File: config.mk
export PLATFORM = asap7
export DESIGN_NAME = vga_capture_flat
export DESIGN_NICKNAME = d
export VERILOG_FILES = /design/src/rtl/vga_capture_if.sv /design/src/rtl/vga_capture.sv /design/src/flat_wrapper.sv
export SDC_FILE = /design/constraint.sdc
export NUM_CORES = 1
export LEC_CHECK = 0
export BUFFER_PORTS_ARGS = -buffer_cell BUFx4_ASAP7_75t_R
export CAP_MARGIN = 20
export CORE_MARGIN = 1
export CORE_UTILIZATION = 30
export CORNER = BC
export CTS_CLUSTER_DIAMETER = 8
export DETAILED_ROUTE_END_ITERATION = 7
export PLACE_DENSITY_LB_ADDON = 0.05
export SLEW_MARGIN = 20
export SYNTH_ARGS = -nofsm -noshare
export SYNTH_HDL_FRONTEND = slang
export SYNTH_SLANG_ARGS = --single-unit
File: constraint.sdc
# times in ps, capacitances in fF
create_clock -name clk -period 250 [get_ports clk]
set_clock_uncertainty 15 [all_clocks]
set_input_delay 12.5 -clock clk [delete_from_list [all_inputs] [get_ports clk]]
set_output_delay 12.5 -clock clk [all_outputs]
set_load 1 [all_outputs]
File: src/rtl/vga_capture_if.sv
// Video input port and RAM write port of the frame capture block.
// master drives the video stream and sinks writes; slave is the capture block.
interface vga_capture_if;
    localparam int unsigned ADDR_W = 15;
    localparam int unsigned DATA_W = 16;

    logic              pix_ce;
    logic              hsync;
    logic              vsync;
    logic [2:0]        r;
    logic [2:0]        g;
    logic [1:0]        b;
    logic              wr_en;
    logic [ADDR_W-1:0] wr_addr;
    logic [DATA_W-1:0] wr_data;

    modport master (
        output pix_ce, hsync, vsync, r, g, b,
        input  wr_en, wr_addr, wr_data
    );

    modport slave (
        input  pix_ce, hsync, vsync, r, g, b,
        output wr_en, wr_addr, wr_data
    );
endinterface

File: src/rtl/vga_capture.sv
// Captures one active-low-sync RGB332 frame, decimated 4:1 per axis, into
// video RAM as 16-bit words holding two pixels, row pitch H_ACTIVE/8 words.
module vga_capture #(
    parameter int unsigned H_START  = 48,
    parameter int unsigned H_ACTIVE = 640,
    parameter int unsigned V_START  = 33,
    parameter int unsigned V_ACTIVE = 480
) (
    input  logic         clk,
    input  logic         rst_n,
    vga_capture_if.slave vid,
    input  logic         arm,
    output logic         busy,
    output logic         done,
    output logic         err
);
    localparam int unsigned PX_W   = 11;
    localparam int unsigned LN_W   = 10;
    localparam int unsigned ADDR_W = 15;
    localparam int unsigned PIX_W  = 8;

    localparam logic [PX_W-1:0]   PX_MAX    = PX_W'(2047);
    localparam logic [PX_W-1:0]   PX_PRE    = PX_W'(2046);
    localparam logic [PX_W-1:0]   H_LO      = PX_W'(H_START);
    localparam logic [PX_W-1:0]   H_HI      = PX_W'(H_START + H_ACTIVE);
    localparam logic [LN_W-1:0]   V_LO      = LN_W'(V_START);
    localparam logic [LN_W-1:0]   V_HI      = LN_W'(V_START + V_ACTIVE);
    localparam logic [2:0]        H_OFS     = 3'(H_START);
    localparam logic [1:0]        V_OFS     = 2'(V_START);
    localparam logic [ADDR_W-1:0] LAST_ADDR = ADDR_W'((V_ACTIVE / 4) * (H_ACTIVE / 8) - 1);

    typedef enum logic [1:0] {
        IDLE    = 2'd0,
        WAIT_VS = 2'd1,
        CAPTURE = 2'd2
    } state_t;

    state_t             state;
    state_t             state_d;

    logic               pce_q;
    logic               hs_q;
    logic               hs_qq;
    logic               vs_q;
    logic               vs_qq;
    logic [PIX_W-1:0]   pix_q;

    logic [PX_W-1:0]    px;
    logic [LN_W-1:0]    ln;
    logic [ADDR_W-1:0]  word_cnt;
    logic [PIX_W-1:0]   hold;

    logic               hs_rise_c;
    logic               vs_rise_c;
    logic               h_act_c;
    logic               v_act_c;
    logic [2:0]         xi_lo_c;
    logic [1:0]         yi_lo_c;
    logic               sample_c;
    logic               px_sat_c;
    logic               last_word_c;

    logic               done_d;
    logic               err_d;
    logic               wr_en_d;
    logic               hold_ld_d;
    logic               cnt_clr_d;

    // Input stage; syncs reset to their inactive level so no edge appears at reset release.
    always_ff @(posedge clk or negedge rst_n) begin
        if (!rst_n) begin
            pce_q <= 1'b0;
            hs_q  <= 1'b1;
            hs_qq <= 1'b1;
            vs_q  <= 1'b1;
            vs_qq <= 1'b1;
            pix_q <= '0;
        end else begin
            pce_q <= vid.pix_ce;
            hs_q  <= vid.hsync;
            hs_qq <= hs_q;
            vs_q  <= vid.vsync;
            vs_qq <= vs_q;
            pix_q <= {vid.b, vid.g, vid.r};
        end
    end

    assign hs_rise_c = hs_q & ~hs_qq;
    assign vs_rise_c = vs_q & ~vs_qq;

    // The strobe carrying the hsync edge is pixel 0 of the new line.
    always_ff @(posedge clk or negedge rst_n) begin
        if (!rst_n) begin
            px <= '0;
            ln <= '0;
        end else begin
            if (hs_rise_c) begin
                px <= pce_q ? PX_W'(1) : '0;
            end else if (pce_q && (px != PX_MAX)) begin
                px <= px + PX_W'(1);
            end

            if (vs_rise_c) begin
                ln <= hs_rise_c ? LN_W'(1) : '0;
            end else if (hs_rise_c) begin
                ln <= ln + LN_W'(1);
            end
        end
    end

    assign h_act_c     = (px >= H_LO) && (px < H_HI);
    assign v_act_c     = (ln >= V_LO) && (ln < V_HI);
    assign xi_lo_c     = px[2:0] - H_OFS;
    assign yi_lo_c     = ln[1:0] - V_OFS;
    assign sample_c    = pce_q && !hs_rise_c && h_act_c && v_act_c
                         && (xi_lo_c[1:0] == 2'd0) && (yi_lo_c == 2'd0);
    assign px_sat_c    = pce_q && !hs_rise_c && (px == PX_PRE);
    assign last_word_c = (word_cnt == LAST_ADDR);

    // State register and sticky status flags.
    always_ff @(posedge clk or negedge rst_n) begin
        if (!rst_n) begin
            state <= IDLE;
            busy  <= 1'b0;
            done  <= 1'b0;
            err   <= 1'b0;
        end else begin
            state <= state_d;
            busy  <= (state_d != IDLE);
            done  <= done_d;
            err   <= err_d;
        end
    end

    // Next state; a final write wins over a coincident vsync edge.
    always_comb begin
        state_d   = state;
        done_d    = done;
        err_d     = err;
        wr_en_d   = 1'b0;
        hold_ld_d = 1'b0;
        cnt_clr_d = 1'b0;
        case (state)
            IDLE: begin
                if (arm) begin
                    state_d = WAIT_VS;
                    done_d  = 1'b0;
                    err_d   = 1'b0;
                end
            end
            WAIT_VS: begin
                if (vs_rise_c) begin
                    state_d   = CAPTURE;
                    cnt_clr_d = 1'b1;
                end
            end
            CAPTURE: begin
                if (sample_c && xi_lo_c[2] && last_word_c) begin
                    wr_en_d = 1'b1;
                    state_d = IDLE;
                    done_d  = 1'b1;
                end else if (vs_rise_c || px_sat_c) begin
                    state_d = IDLE;
                    err_d   = 1'b1;
                end else begin
                    wr_en_d   = sample_c && xi_lo_c[2];
                    hold_ld_d = sample_c && !xi_lo_c[2];
                end
            end
            default: begin
                state_d = IDLE;
            end
        endcase
    end

    // Write port, word address counter and even-pixel holding register.
    always_ff @(posedge clk or negedge rst_n) begin
        if (!rst_n) begin
            vid.wr_en   <= 1'b0;
            vid.wr_addr <= '0;
            vid.wr_data <= '0;
            word_cnt    <= '0;
            hold        <= '0;
        end else begin
            vid.wr_en <= wr_en_d;
            if (wr_en_d) begin
                vid.wr_addr <= word_cnt;
                vid.wr_data <= {pix_q, hold};
            end
            if (cnt_clr_d) begin
                word_cnt <= '0;
            end else if (wr_en_d) begin
                word_cnt <= word_cnt + ADDR_W'(1);
            end
            if (hold_ld_d) begin
                hold <= pix_q;
            end
        end
    end

endmodule
File: src/flat_wrapper.sv
// flat-port wrapper written by rule: the top's interface ports become plain ports
module vga_capture_flat 
#(
    parameter int unsigned H_START  = 48,
    parameter int unsigned H_ACTIVE = 640,
    parameter int unsigned V_START  = 33,
    parameter int unsigned V_ACTIVE = 480
)
  (clk, rst_n, arm, busy, done, err, vid_pix_ce, vid_hsync, vid_vsync, vid_r, vid_g, vid_b, vid_wr_en, vid_wr_addr, vid_wr_data);
  vga_capture_if vid_i ();
  input  logic clk;
  input  logic rst_n;
  input  logic arm;
  output logic busy;
  output logic done;
  output logic err;
  input wire logic [$bits(vid_i.pix_ce)-1:0] vid_pix_ce;
  input wire logic [$bits(vid_i.hsync)-1:0] vid_hsync;
  input wire logic [$bits(vid_i.vsync)-1:0] vid_vsync;
  input wire logic [$bits(vid_i.r)-1:0] vid_r;
  input wire logic [$bits(vid_i.g)-1:0] vid_g;
  input wire logic [$bits(vid_i.b)-1:0] vid_b;
  output wire logic [$bits(vid_i.wr_en)-1:0] vid_wr_en;
  output wire logic [$bits(vid_i.wr_addr)-1:0] vid_wr_addr;
  output wire logic [$bits(vid_i.wr_data)-1:0] vid_wr_data;
  assign vid_i.pix_ce = vid_pix_ce;
  assign vid_i.hsync = vid_hsync;
  assign vid_i.vsync = vid_vsync;
  assign vid_i.r = vid_r;
  assign vid_i.g = vid_g;
  assign vid_i.b = vid_b;
  assign vid_wr_en = vid_i.wr_en;
  assign vid_wr_addr = vid_i.wr_addr;
  assign vid_wr_data = vid_i.wr_data;
  vga_capture #(.H_START(H_START), .H_ACTIVE(H_ACTIVE), .V_START(V_START), .V_ACTIVE(V_ACTIVE)) u_core (.clk(clk), .rst_n(rst_n), .vid(vid_i), .arm(arm), .busy(busy), .done(done), .err(err));
endmodule
== Word-level counts from Yosys, hierarchy flattened ==
Index checks and enable logic that the tools add are counted.

* Reductions and logical operators: 25
* Bitwise logic cells: 4
* Order comparisons: 4
* Mux-type cells: 27
* Add/sub/neg operators: 4
* Equality and inequality tests: 9

{| class="wikitable"
|+ Operators by type and width
! operator !! number
|-
| two-way mux 15 bit || 2
|-
| two-way mux 11 bit || 2
|-
| two-way mux 10 bit || 2
|-
| adder 15 x 1 -> 15 bit (second input constant) || 1
|-
| equality test 15 x 14 -> 1 bit (second input constant) || 1
|-
| two-way mux 1 bit || 14
|-
| logical AND 1 bit || 12
|-
| adder 11 x 1 -> 11 bit (second input constant) || 1
|-
| equality test 11 bit (second input constant) || 1
|-
| greater-or-equal comparator 11 x 6 -> 1 bit (second input constant) || 1
|-
| less-than comparator 11 x 10 -> 1 bit (second input constant) || 1
|-
| != test 11 bit (second input constant) || 1
|-
| adder 10 x 1 -> 10 bit (second input constant) || 1
|-
| greater-or-equal comparator 10 x 6 -> 1 bit (second input constant) || 1
|-
| less-than comparator 10 bit (second input constant) || 1
|-
| nonzero test 2 bit || 5
|-
| two-way mux 2 bit || 4
|-
| logical NOT 2 bit || 3
|-
| one-hot mux 2 bit (3 select lines) || 1
|-
| != test 2 x 1 -> 1 bit (second input constant) || 2
|-
| != test 2 bit (second input constant) || 2
|-
| one-hot mux 1 bit (2 select lines) || 2
|-
| AND reduction 4 bit || 1
|-
| AND reduction 3 bit || 1
|-
| other kinds (7) || 10
|}

* Bits of input ports: 14
* Bits in registers: 94
* Output and inout bits: 35
* Word-level logic and storage cells: 90

== Depth between registers and ports, before layout ==
Gate-level depths: netlist of run 1.

* Depth in word-level cells: 14
* Mapped depth: 9
* Gate-level depth less buffers: 6

== Worst setup path before layout of run 1 ==
OpenSTA, ideal clock, no wires.

* Path type: reg-to-reg
* Start point: reg u_core.word_cnt[0]
* End point: reg u_core.word_cnt[13]
* Library setup time: 15.5 ps
* Data required time: 219.5 ps
* Path buffers: 3
* Cell stages (with the launch flop): 10
* Slack: -27.5 ps
* Arrival: 247.1 ps
* Cell sequence: DFFASRHQNx1 > BUFx6f > OR4x1 > OR2x2 > BUFx6f > OR5x1 > AO211x2 > BUFx3 > AO21x1 > OAI21x1

* Cells in the longest elaborated chain, start to end: 5
* Elaborated cells between the ends (all ways): 8
* Classes of those cells: add/sub: 1; eq/ne: 1; mux: 4; reduce/logical: 2

{| class="wikitable"
|+ RTL lines
! item !! RTL line !! RTL
|-
| start, declared || vga_capture.sv:50 || <nowiki>logic [ADDR_W-1:0] word_cnt;</nowiki>
|-
| start signal, assigned || vga_capture.sv:193 || <nowiki>word_cnt <= word_cnt + ADDR_W'(1);</nowiki>
|-
| parallel branches: the longest is 5 deep, another holds adder 15 x 1 -> 15 bit || - ||
|}

Several ways; the timed one is not identified. The select of a mux whose other input is x is not followed.
A chain may end at the register's enable or synchronous reset.

== Worst setup path in the final report of run 1 ==
* Start point: reg u_core.word_cnt[2]
* End point: reg u_core.vid.wr_data[15] (netlist name)

* Cells in the longest elaborated chain, start to end: 4

{| class="wikitable"
|+ RTL lines
! item !! RTL line !! RTL
|-
| equality test 15 x 14 -> 1 bit || vga_capture.sv:118 || <nowiki>assign last_word_c = (word_cnt == LAST_ADDR);</nowiki>
|-
| logical AND 1 bit || vga_capture.sv:158 || <nowiki>if (sample_c && xi_lo_c[2] && last_word_c) begin</nowiki>
|-
| two-way mux 1 bit || vga_capture.sv:158 ||
|-
| two-way mux 1 bit || vga_capture.sv:143 || <nowiki>case (state)</nowiki>
|}

No other way between the ends.

==> results of run 1 <==
==> placed cells by master (no fill, tap or decap), types with 2 or more instances in the layout <==
cell          n
BUFx3        45
INVx5         2
XNOR2x2       4
INVx1        63
BUFx2        62
NOR3x1        3
OA21x2       17
NAND2x2       3
OAI21x1      20
NOR2x1        9
DFFASRHQNx1  94
AND2x2       31
OR3x1        17
OR5x1         8
BUFx6f        2
XOR2x2        5
OA211x2       3
OR4x1         9
AO21x1       20
TIEHIx1      94
NAND2x1      26
BUFx4        57
AND3x1       16
OR2x2        17
AND4x1        2
AND2x4        6
AOI21x1      32
==> power breakdown <==
| group | switching (mW) | total (mW) | internal, mW |
|---|---|---|---|
| sequential | 0.0197 | 0.392 | 0.372 |
| clock | 0.205 | 0.347 | 0.143 |
| combinational | 0.0868 | 0.173 | 0.0862 |
==> cell type report <==
| type | instances | share of cell area, % |
|---|---|---|
| Sequential cell | 94 | 40.82 |
| Multi-Input combinational cell | 251 | 29.60 |
| Timing Repair Buffer | 159 | 16.17 |
| Tie cell | 94 | 4.710 |
| Tap cell | 108 | 3.608 |
| Inverter | 63 | 3.157 |
| Clock buffer | 11 | 1.520 |
| Clock inverter | 4 | 0.4176 |
==> state kept, by name (all words and copies together), names as in the netlist <==
signal	count
u_core.vs_qq	1
u_core.pce_q	1
u_core.hs_q	1
u_core.busy	1
u_core.done	1
u_core.word_cnt	15
u_core.hold	8
u_core.vid.wr_data	16
u_core.vs_q	1
u_core.hs_qq	1
u_core.err	1
u_core.vid.wr_en	1
u_core.px	11
u_core.vid.wr_addr	15
u_core.state	2
u_core.ln	10
u_core.pix_q	8
==> layer usage <==
metal  vias to the layer above  GRT usage, %
M7                           -             0
M6                           0             0
M5                           0         2.161
M4                          42         1.391
M3                         130         11.26
M2                        2608         14.17
M1                        1781             -
==> worst min-delay path, stage by stage <==
cell and delay [ps]:
BUFx2 10, BUFx4 16, BUFx2 14, AO21x1 13, NAND2x1 5, OA21x2 11
==> through the flow <==
step,power [mW],cell area (um^2),hold WS (ps)
final,0.9126,87.29,2.025
after global routing,0.9506,87.29,0.3646
after CTS,0.9204,86.26,0.2057
after detailed placement,0.5524,79.99,3.783
after global placement,0.5524,79.99,3.777
after floorplan,0.4942,69.52,-28.29
==> worst max-delay path by stage <==
stage	from	end
floorplan	u_core.word_cnt[0]	u_core.word_cnt[10]
global placement	u_core.word_cnt[2]	u_core.word_cnt[12]
detailed placement	u_core.word_cnt[2]	u_core.word_cnt[5]
CTS	u_core.word_cnt[2]	u_core.vid.wr_data[12]
global route	u_core.px[1]	u_core.vid.wr_data[13]
finish	u_core.word_cnt[2]	u_core.vid.wr_data[15]
==> logic make-up after synthesis <==
logic type	after synthesis	share of synthesized area, %
XOR/XNOR	9	2.207
other	1	0.06689
AND/OR/NAND/NOR	148	20.87
flip-flops	94	54.49
buffers and inverters	81	6.667
AO/OA/AOI/OAI	94	15.70
==> repair_timing <==
item | in CTS | in global routing
hold endpoints to repair | 62 | 0
setup buffers | 0 | 5
resized for setup | 1 | 11
endpoints found under the setup margin | 1 | 44
cloned | 0 | 0
hold buffers | 62 | 0
==> results by group, run 1 <==
Status
  • Result of the run: finished with violations
  • Violated checks: negative setup slack

Timing
  • Least setup slack across all paths after layout: -11.62 ps
  • Portion of the clock cycle consumed by the worst path in the final layout: 104.6%
  • Setup repair after global routing missed its margin: yes
  • Final hold viol count: 0
  • Setup Total Neg Slack: -158.8 ps
  • Highest clock rate: 3822 MHz
  • Final Setup Violations: 28
  • Count of final max-slew check failures: 0
  • Actual transition at the worst max-transition pin: 178.8 ps
  • Relative slew margins: between 40% and 50%
  • Final critical-path required period: 261.6 ps

Route
  • Via density: 5.818
  • Number of optimization iterations in the first detailed-route pass: 3
  • Total via count in the routed design: 4561
  • Routed wire length on M4: 52 um
  • Number of remaining DRC errors: 0
  • M3 routed WL: 630 um
  • 1st-iter DRT viols: 112
  • Highest metal layer with signal wires: M5
  • Sum of routed wire length over all layers: 1290 um
  • Wire length on M2: approximately 570 um
  • Antenna violation net count after detailed routing: 0
  • Routed len/inst: around 1.6 um

Power and ir drop
  • Highest ir drop seen on vdd: 2714 uV
  • Pwr per Cell Area: 10450 nW/um^2
  • Total leakage power: roughly 48 nW

Cells and area
  • Filler cell count: 1102
  • End-of-flow core utilization: 40.76%
  • Total area of multi-input combinational cells: 25.84 um^2
  • Combined flip-flop and latch cell area: about 36 um^2
  • Ratio of cells with drive above 1 in the final layout: slightly below 40%
  • Area delta synth->final: 33.49%
  • ANT cells: 0
  • Final net count: 686
  • Fin cells: 784

Floorplan
  • Area of the core region: between 200 and 250 um^2
  • Count of boundary I/O pins: 49
  • Count of standard-cell rows: 54
  • Full die area: roughly 280 um^2
  • Chip Height: 16.76 um
  • Initial standard-cell utilization of the core: between 30% and 40%
  • Width of the die: 16.76 um

Yosys
  • Post-synth top area cell: DFFASRHQNx1
  • Area share of the largest cell type after synthesis: about 54%
  • Number of warnings reported in the yosys synthesis log: 1
  • Area of the mapped netlist: 65.39 um^2
  • Share of synthesized registers carrying an async set or reset: 100.0%
  • Library cells used by synthesis: 26
  • Most numerous cell in the Yosys netlist: DFFASRHQNx1
  • Synth area leaders: DFFASRHQNx1 54%, AOI21x1 5.7%, AND2x2 4.9%
  • Share of the yosys chip area belonging to registers: 54.49%
  • Yosys reg bits: 94
  • Cell count after synthesis: approximately 430
  • Top cells by count, synth: 94 x DFFASRHQNx1, 63 x INVx1, 37 x AND2x2
  • Flip-flop cell with the highest count after synthesis: DFFASRHQNx1
  • Mean cell area of the mapped netlist: 0.1531 um^2

Worst setup path
  • Cells on worst reg2reg path: 7
  • R2r endpoint: u_core.vid.wr_data[15]
  • Kind of start point of the critical path: register
  • Largest stage delay on the critical path: 46 ps
  • CP Capture Type: register
  • Family with the most delay on the worst path: simple AND/OR/NAND/NOR gates
  • Ordered list of cells on the worst path: OR4x1 > OR2x2 > OR5x1 > AO211x2 > BUFx12f > AND2x2 > AOI21x1
  • Worst-path maximum fanout: 34
  • Worst r2r src: u_core.word_cnt[2]
  • Type of the worst setup path: register to register
  • CP arrival: approximately 280 ps
  • CP max-delay cell: DFFASRHQNx1
  • Cell depth of the worst setup path: 7
  • Required time at the endpoint of the critical path: 271 ps
  • Flop2flop setup slack: -12 ps
  • Sum of buffers and inverters on the critical path: 1

Place
  • Final weighted congestion of routability-driven global placement: 0.5236
  • Estimated wirelength of the detail-placed design: 882.3 um
  • # port buffers: 48
  • Post-placement setup slack: approximately 3.2 ps
  • Number of instances in the placed design: 702

Global routing
  • Pin count of the biggest net entering global routing: 48
  • Residual overflow from global routing: 0
  • Global-route usage over all layers: 5.898%
  • Number of global-route vias before repair: roughly 4300
  • Global-route wire length before repair: 2136 um

Clocking
  • Clock root buffer: BUFx4
  • Clock insertion delay at the later pin of the skew report: 49 ps
  • CTS clk-pin slew, worst paths: 23 ps
  • TritonCTS clock tree: done
  • H-tree lvl count: 3
  • Number of buffers inserted during clock tree synthesis: 9
  • Clock tree buffer depth: 2
  • TritonCTS Sinks: 94

Hold path
  • Type of the worst min-delay path: primary input to register
  • Worst hold path startpoint: arm
  • Endpoint, Worst Hold: u_core.err
  • Min-Delay Path Depth: 6

Run
  • Max cap viols: 0
No activity file was read; power rests on OpenSTA's default activity.
==> run 2, diff against run 1 <==
Settings changed: CORE_UTILIZATION 30 to 54.
==> run 2 against run 1 <==
Effect of this change:
- the run still ends with negative setup slack unresolved
- utilization rose by 33 points
- sequential share of layout area rose by 0.13 points
- non-clock buffer count rose by 2
- sequential power barely moved
- register-to-register slack improved by 9.6 ps
- via count rose by 1.5%
- first-iteration DRC count fell by 34%
- critical endpoint is now u_core.word_cnt[8]
- highest routed layer unchanged
==> results by group, run 2 (same netlist as run 1, synthesis figures left out) <==
Cells and area
  • Ratio of cells with drive above 1 in the final layout: 39.21%
  • Filler cell count: approximately 600
  • Most flop-heavy register: u_core.vid.wr_data
  • Largest register FFs: 16
  • Post-route design area: ~87 um^2
  • Commonest non-fill, non-tap cells in the layout: 94 x DFFASRHQNx1, 94 x TIEHIx1, 64 x BUFx2
  • Top Registers: u_core.vid.wr_data (16), u_core.vid.wr_addr (15), u_core.word_cnt (15)
  • Area delta synth->final: 33.07%
  • ANT cells: 0
  • Final net count: 690

Timing
  • Least setup slack across all paths after layout: -1.976 ps
  • Final hold viol count: 0
  • Relative slew margins: 35.12%
  • Actual transition at the worst max-transition pin: between 200 and 250 ps
  • Highest clock rate: 3969 MHz
  • Final critical-path required period: around 250 ps
  • Setup repair after global routing missed its margin: yes
  • Setup Total Neg Slack: -4.527 ps
  • Final Setup Violations: 4
  • Count of final max-slew check failures: 0
  • Portion of the clock cycle consumed by the worst path in the final layout: 100.8%

Global routing
  • Number of global-route vias before repair: 4445
  • Residual overflow from global routing: 0
  • Global-route wire length before repair: between 1500 and 2000 um
  • Global-route usage over all layers: 8.920%
  • Pin count of the biggest net entering global routing: 57

Floorplan
  • Full die area: 169.1 um^2
  • Count of boundary I/O pins: between 40 and 50
  • Count of standard-cell rows: 40
  • Width of the die: 13.00 um
  • Area of the core region: 118.4 um^2
  • Initial standard-cell utilization of the core: 55.23%
  • Chip Height: 13.00 um

Worst setup path
  • Worst-path maximum fanout: 10
  • Kind of start point of the critical path: register
  • CP arrival: 274 ps
  • CP Capture Type: register
  • Type of the worst setup path: register to register
  • Required time at the endpoint of the critical path: 272 ps

Power and ir drop
  • Highest ir drop seen on vdd: around 6000 uV
  • Relative contribution of the clock network to total power: 40.6%
  • Sequential share of power: 41.2%
  • Total leakage power: 47.70 nW
  • Part of the total power dissipated in combinational logic: between 10% and 20%
  • Pwr per Cell Area: about 11000 nW/um^2
  • Proportion of total power due to net switching: 31.65%
  • Internal power consumption: 0.6512 mW
  • Total net switching power: 0.3015 mW

Clocking
  • H-tree lvl count: 3
  • CTS clk-pin slew, worst paths: around 21 ps
  • Clock root buffer: BUFx4
  • Number of buffers inserted during clock tree synthesis: 9
  • TritonCTS clock tree: done
  • TritonCTS Sinks: 94
  • Clock insertion delay at the later pin of the skew report: 48 ps
  • Clock tree buffer depth: 2

Status
  • Violated checks: negative setup slack
  • Result of the run: finished with violations

Route
  • M3 routed WL: 617 um
  • Number of remaining DRC errors: 0
  • Antenna violation net count after detailed routing: 0
  • Sum of routed wire length over all layers: 1198 um
  • 1st-iter DRT viols: 74
  • Wire length on M2: 453 um
  • Total via count in the routed design: roughly 4600
  • Routed wire length on M4: 93 um
  • Via density: 6.085
  • Routed len/inst: 1.574 um
  • Number of optimization iterations in the first detailed-route pass: 3

Place
  • Placed Instance Area: between 70 and 80 um^2
  • Final weighted congestion of routability-driven global placement: 0.5368
  • Estimated wirelength of the detail-placed design: 794.8 um
  • # port buffers: 48

Run
  • Max cap viols: 0

Hold path
  • Type of the worst min-delay path: primary input to register
run 2: cell types whose count changed in the layout (fill, tap and decap cells not counted), sizes merged:
cell	before	now
BUF	170	174
AO211	1	2
INV	67	66
NAND2	29	30
run 2: power by group through the flow:
| stage | clock network (mW) | registers, mW | logic [mW] |
|---|---|---|---|
| after global placement | 0 | 0.404 | 0.143 |
| after floorplan | 0 | 0.408 | 0.0857 |
| final | 0.387 | 0.392 | 0.174 |
| after CTS | 0.390 | 0.393 | 0.169 |
| after detailed placement | 0 | 0.404 | 0.145 |
| after global routing | 0.405 | 0.394 | 0.183 |
run 2: path summary, 6_finish.rpt:
kind / startpoint / to / slack (ps) / cells after the start
min: arm / u_core.err / 5 / 6
min in group asynchronous: rst_n / u_core.vs_q / 11 / 6
max reg2reg: u_core.word_cnt[3] / u_core.word_cnt[8] / -2 / 7
min reg2reg: u_core.hold[2] / u_core.vid.wr_data[2] / 21 / 1
max in group asynchronous: rst_n / u_core.vid.wr_data[4] / 128 / 6
max: u_core.word_cnt[3] / u_core.word_cnt[8] / -2 / 7
run 2: critical path: stages (launching register included):
cell	delay [ps]
DFFASRHQNx1	46
OR4x2	37
OR2x2	19
OR5x1	40
AO211x2	27
BUFx4	29
AO21x1	20
OAI21x1	6
run 2: through the flow:
stage                     power (mW)  setup WS (ps)  instances  util (%)  hold WS [ps]
after floorplan               0.4942         -25.57        520         -        -28.29
after global placement        0.5471          2.495        671     66.65         3.734
after detailed placement      0.5486         0.1617        671     66.65         3.780
after CTS                     0.9523         -1.817        751     72.34         3.128
after global routing          0.9819         -4.992        761     73.50         4.656
final                         0.9528         -1.976        761     73.50         5.125
run 2: per-layer routing:
metal	vias up	track usage [%]	part of all wire (%)
M5	0	2.818	2.8
M3	223	18.74	52
M6	0	0	0
M7	-	0	0
M1	1794	-	-
M4	32	2.249	7.8
M2	2582	19.96	38
run 2: repair_timing:
action                                  4_1_cts  5_1_grt
endpoints found under the setup margin       26       46
pin swaps                                     2        5
hold endpoints to repair                     75        0
cloned                                        0        5
hold buffers                                 64        0
resized for setup                             1        9
setup buffers                                 0        5
run 2: area by class of cell:
cell class                 instances  area [um^2]  area share (%)
clock inverter                     3       0.2624          0.3016
tie                               94        4.112           4.725
timing repair buffer             161        14.35           16.49
clock buffer                      13        1.793           2.061
multi-input combinational        253        25.78           29.62
inverter                          63        2.756           3.167
sequential                        94        35.63           40.95
tap                               80        2.333           2.681
==> run 3, diff against run 2 <==
Settings changed: RECOVER_POWER set to 50.
==> run 3 against run 2 <==
Effect of this change:
- the flow still finishes with violations (negative setup slack)
- routed wire length unchanged
- sequential power about the same
- utilization about the same
- sequential share of layout area about the same
- worst hold slack unchanged
- count of clock-buffer cells in the layout unchanged
- final cell count unchanged
- maximum frequency unchanged
- largest cell class unchanged
- register-to-register slack about the same
- clock power about the same
- design area about the same
- highest routed layer unchanged
- non-clock buffer count unchanged
==> results by group, run 3 (same netlist as run 1, synthesis figures left out) <==
Route
  • M3 routed WL: 617 um
  • Routed wire length on M4: between 90 and 100 um
  • Routed len/inst: 1.574 um
  • Number of optimization iterations in the first detailed-route pass: 3
  • Number of remaining DRC errors: 0
  • Antenna violation net count after detailed routing: 0
  • Via density: 6.085
  • Total via count in the routed design: about 4600
  • 1st-iter DRT viols: 74
  • Wire length on M2: ~450 um
  • Sum of routed wire length over all layers: 1198 um

Cells and area
  • Fin cells: 761
  • Largest register FFs: 16
  • Most flop-heavy register: u_core.vid.wr_data
  • Area delta synth->final: 33.02%
  • End-of-flow core utilization: 73.47%
  • Commonest non-fill, non-tap cells in the layout: 94 x DFFASRHQNx1, 94 x TIEHIx1, 66 x BUFx2
  • Final net count: 690
  • Top Registers: u_core.vid.wr_data (16), u_core.vid.wr_addr (15), u_core.word_cnt (15)
  • ANT cells: 0
  • Ratio of cells with drive above 1 in the final layout: 39.21%

Floorplan
  • Width of the die: 13.00 um
  • Count of boundary I/O pins: between 40 and 50
  • Initial standard-cell utilization of the core: 55.23%
  • Area of the core region: 118.4 um^2
  • Count of standard-cell rows: 40
  • Chip Height: 13.00 um
  • Full die area: 169.1 um^2

Status
  • Result of the run: finished with violations
  • Violated checks: negative setup slack

Place
  • Final weighted congestion of routability-driven global placement: 0.5368
  • Estimated wirelength of the detail-placed design: 794.8 um
  • # port buffers: 48
  • Number of instances in the placed design: 671

Worst setup path
  • Ordered list of cells on the worst path: OR4x2 > OR2x2 > OR5x1 > AO211x2 > BUFx4 > AO21x1 > OAI21x1
  • CP Capture Type: register
  • Flop2flop setup slack: -2 ps
  • Required time at the endpoint of the critical path: 272 ps
  • Worst-path maximum fanout: 10
  • CP max-delay cell: DFFASRHQNx1
  • Largest stage delay on the critical path: ~46 ps
  • Kind of start point of the critical path: register
  • CP arrival: 274 ps
  • Type of the worst setup path: register to register

Global routing
  • Number of global-route vias before repair: about 4400
  • Global-route usage over all layers: 8.920%
  • Global-route wire length before repair: approximately 2000 um
  • Pin count of the biggest net entering global routing: 57
  • Residual overflow from global routing: 0

Clocking
  • TritonCTS clock tree: done
  • TritonCTS Sinks: 94
  • Clock insertion delay at the later pin of the skew report: 48 ps
  • CTS clk-pin slew, worst paths: about 21 ps
  • Clock tree buffer depth: 2
  • Clock root buffer: BUFx4
  • Number of buffers inserted during clock tree synthesis: 9
  • H-tree lvl count: 3

Run
  • Max cap viols: 0

Power and ir drop
  • Total leakage power: 47.66 nW
  • Highest ir drop seen on vdd: 5988 uV
  • Pwr per Cell Area: 10950 nW/um^2

Hold path
  • Type of the worst min-delay path: primary input to register

Timing
  • Count of final max-slew check failures: 0
  • Highest clock rate: 3969 MHz
  • Setup repair after global routing missed its margin: yes
  • Portion of the clock cycle consumed by the worst path in the final layout: 100.8%
  • Final Setup Violations: 4
  • Final critical-path required period: 252.0 ps
  • Relative slew margins: 35.12%
  • Actual transition at the worst max-transition pin: 207.6 ps
  • Final hold viol count: 0
  • Least setup slack across all paths after layout: -1.975 ps
==> run 3: cell count changes in the layout (fill, tap and decap cells not counted) <==
| cell | before | now |
|---|---|---|
| BUFx2 | 64 | 66 |
| BUFx3 | 40 | 38 |
==> run 3: area by class of cell <==
cell class                      count  area [um^2]
Fill cell                         586        31.41
Tap cell                           80        2.333
Multi-Input combinational cell    253        25.78
Timing Repair Buffer              161        14.32
Sequential cell                    94        35.63
Tie cell                           94        4.112
Clock buffer                       13        1.793
Inverter                           63        2.756
Clock inverter                      3       0.2624
==> run 3: final timing paths <==
| check | from | endpoint | cells past startpoint |
|---|---|---|---|
| worst max-delay path | u_core.word_cnt[3] | u_core.word_cnt[8] | 7 |
| worst min-delay path | arm | u_core.err | 6 |
| worst max register to register | u_core.word_cnt[3] | u_core.word_cnt[8] | 7 |
| worst min register to register | u_core.hold[2] | u_core.vid.wr_data[2] | 1 |
| max in group asynchronous | rst_n | u_core.vid.wr_data[4] | 6 |
| min in group asynchronous | rst_n | u_core.vs_q | 6 |
==> run 3: power breakdown <==
group          total, mW  switching, mW  internal [mW]
clock network      0.387          0.194          0.193
registers          0.392         0.0197          0.373
logic              0.173         0.0879         0.0855
==> run 3: what timing repair did <==
| item | CTS | global route |
|---|---|---|
| endpoints found under the hold margin | 75 | 0 |
| cloned | 0 | 5 |
| setup buffers | 0 | 5 |
| gates resized for setup | 1 | 9 |
| hold buffers | 64 | 0 |
| setup endpoints to repair | 26 | 46 |
| pin swaps | 2 | 5 |
==> run 3: critical path, delay by kind of cell (launching register included) <==
family	cells	cell delay, ps
AOI/OAI and AO/OA	3	53
buffers and inverters	1	29
DFF	1	46
and+or+nand+nor	3	96
==> run 3: through the flow <==
| stage | setup TNS (ps) | setup slack, ps | total power [mW] | area [um^2] | hold slack [ps] |
|---|---|---|---|---|---|
| after floorplan | -998.3 | -25.57 | 0.4942 | 69.52 | -28.29 |
| after global placement | 0 | 2.495 | 0.5471 | 78.91 | 3.734 |
| after detailed placement | 0 | 0.1617 | 0.5486 | 78.91 | 3.780 |
| after CTS | -9.643 | -1.817 | 0.9523 | 85.64 | 3.128 |
| after global routing | -37.85 | -4.992 | 0.9816 | 86.98 | 4.656 |
| final | -4.527 | -1.975 | 0.9525 | 86.98 | 5.125 |
==> run 3: layer usage <==
| metal | GRT usage, % | up-vias | part of all wire [%] |
|---|---|---|---|
| M1 | - | 1794 | - |
| M2 | 19.96 | 2582 | 38 |
| M3 | 18.74 | 223 | 52 |
| M4 | 2.249 | 32 | 7.8 |
| M5 | 2.818 | 0 | 2.8 |
| M6 | 0 | 0 | 0 |
| M7 | 0 | - | 0 |
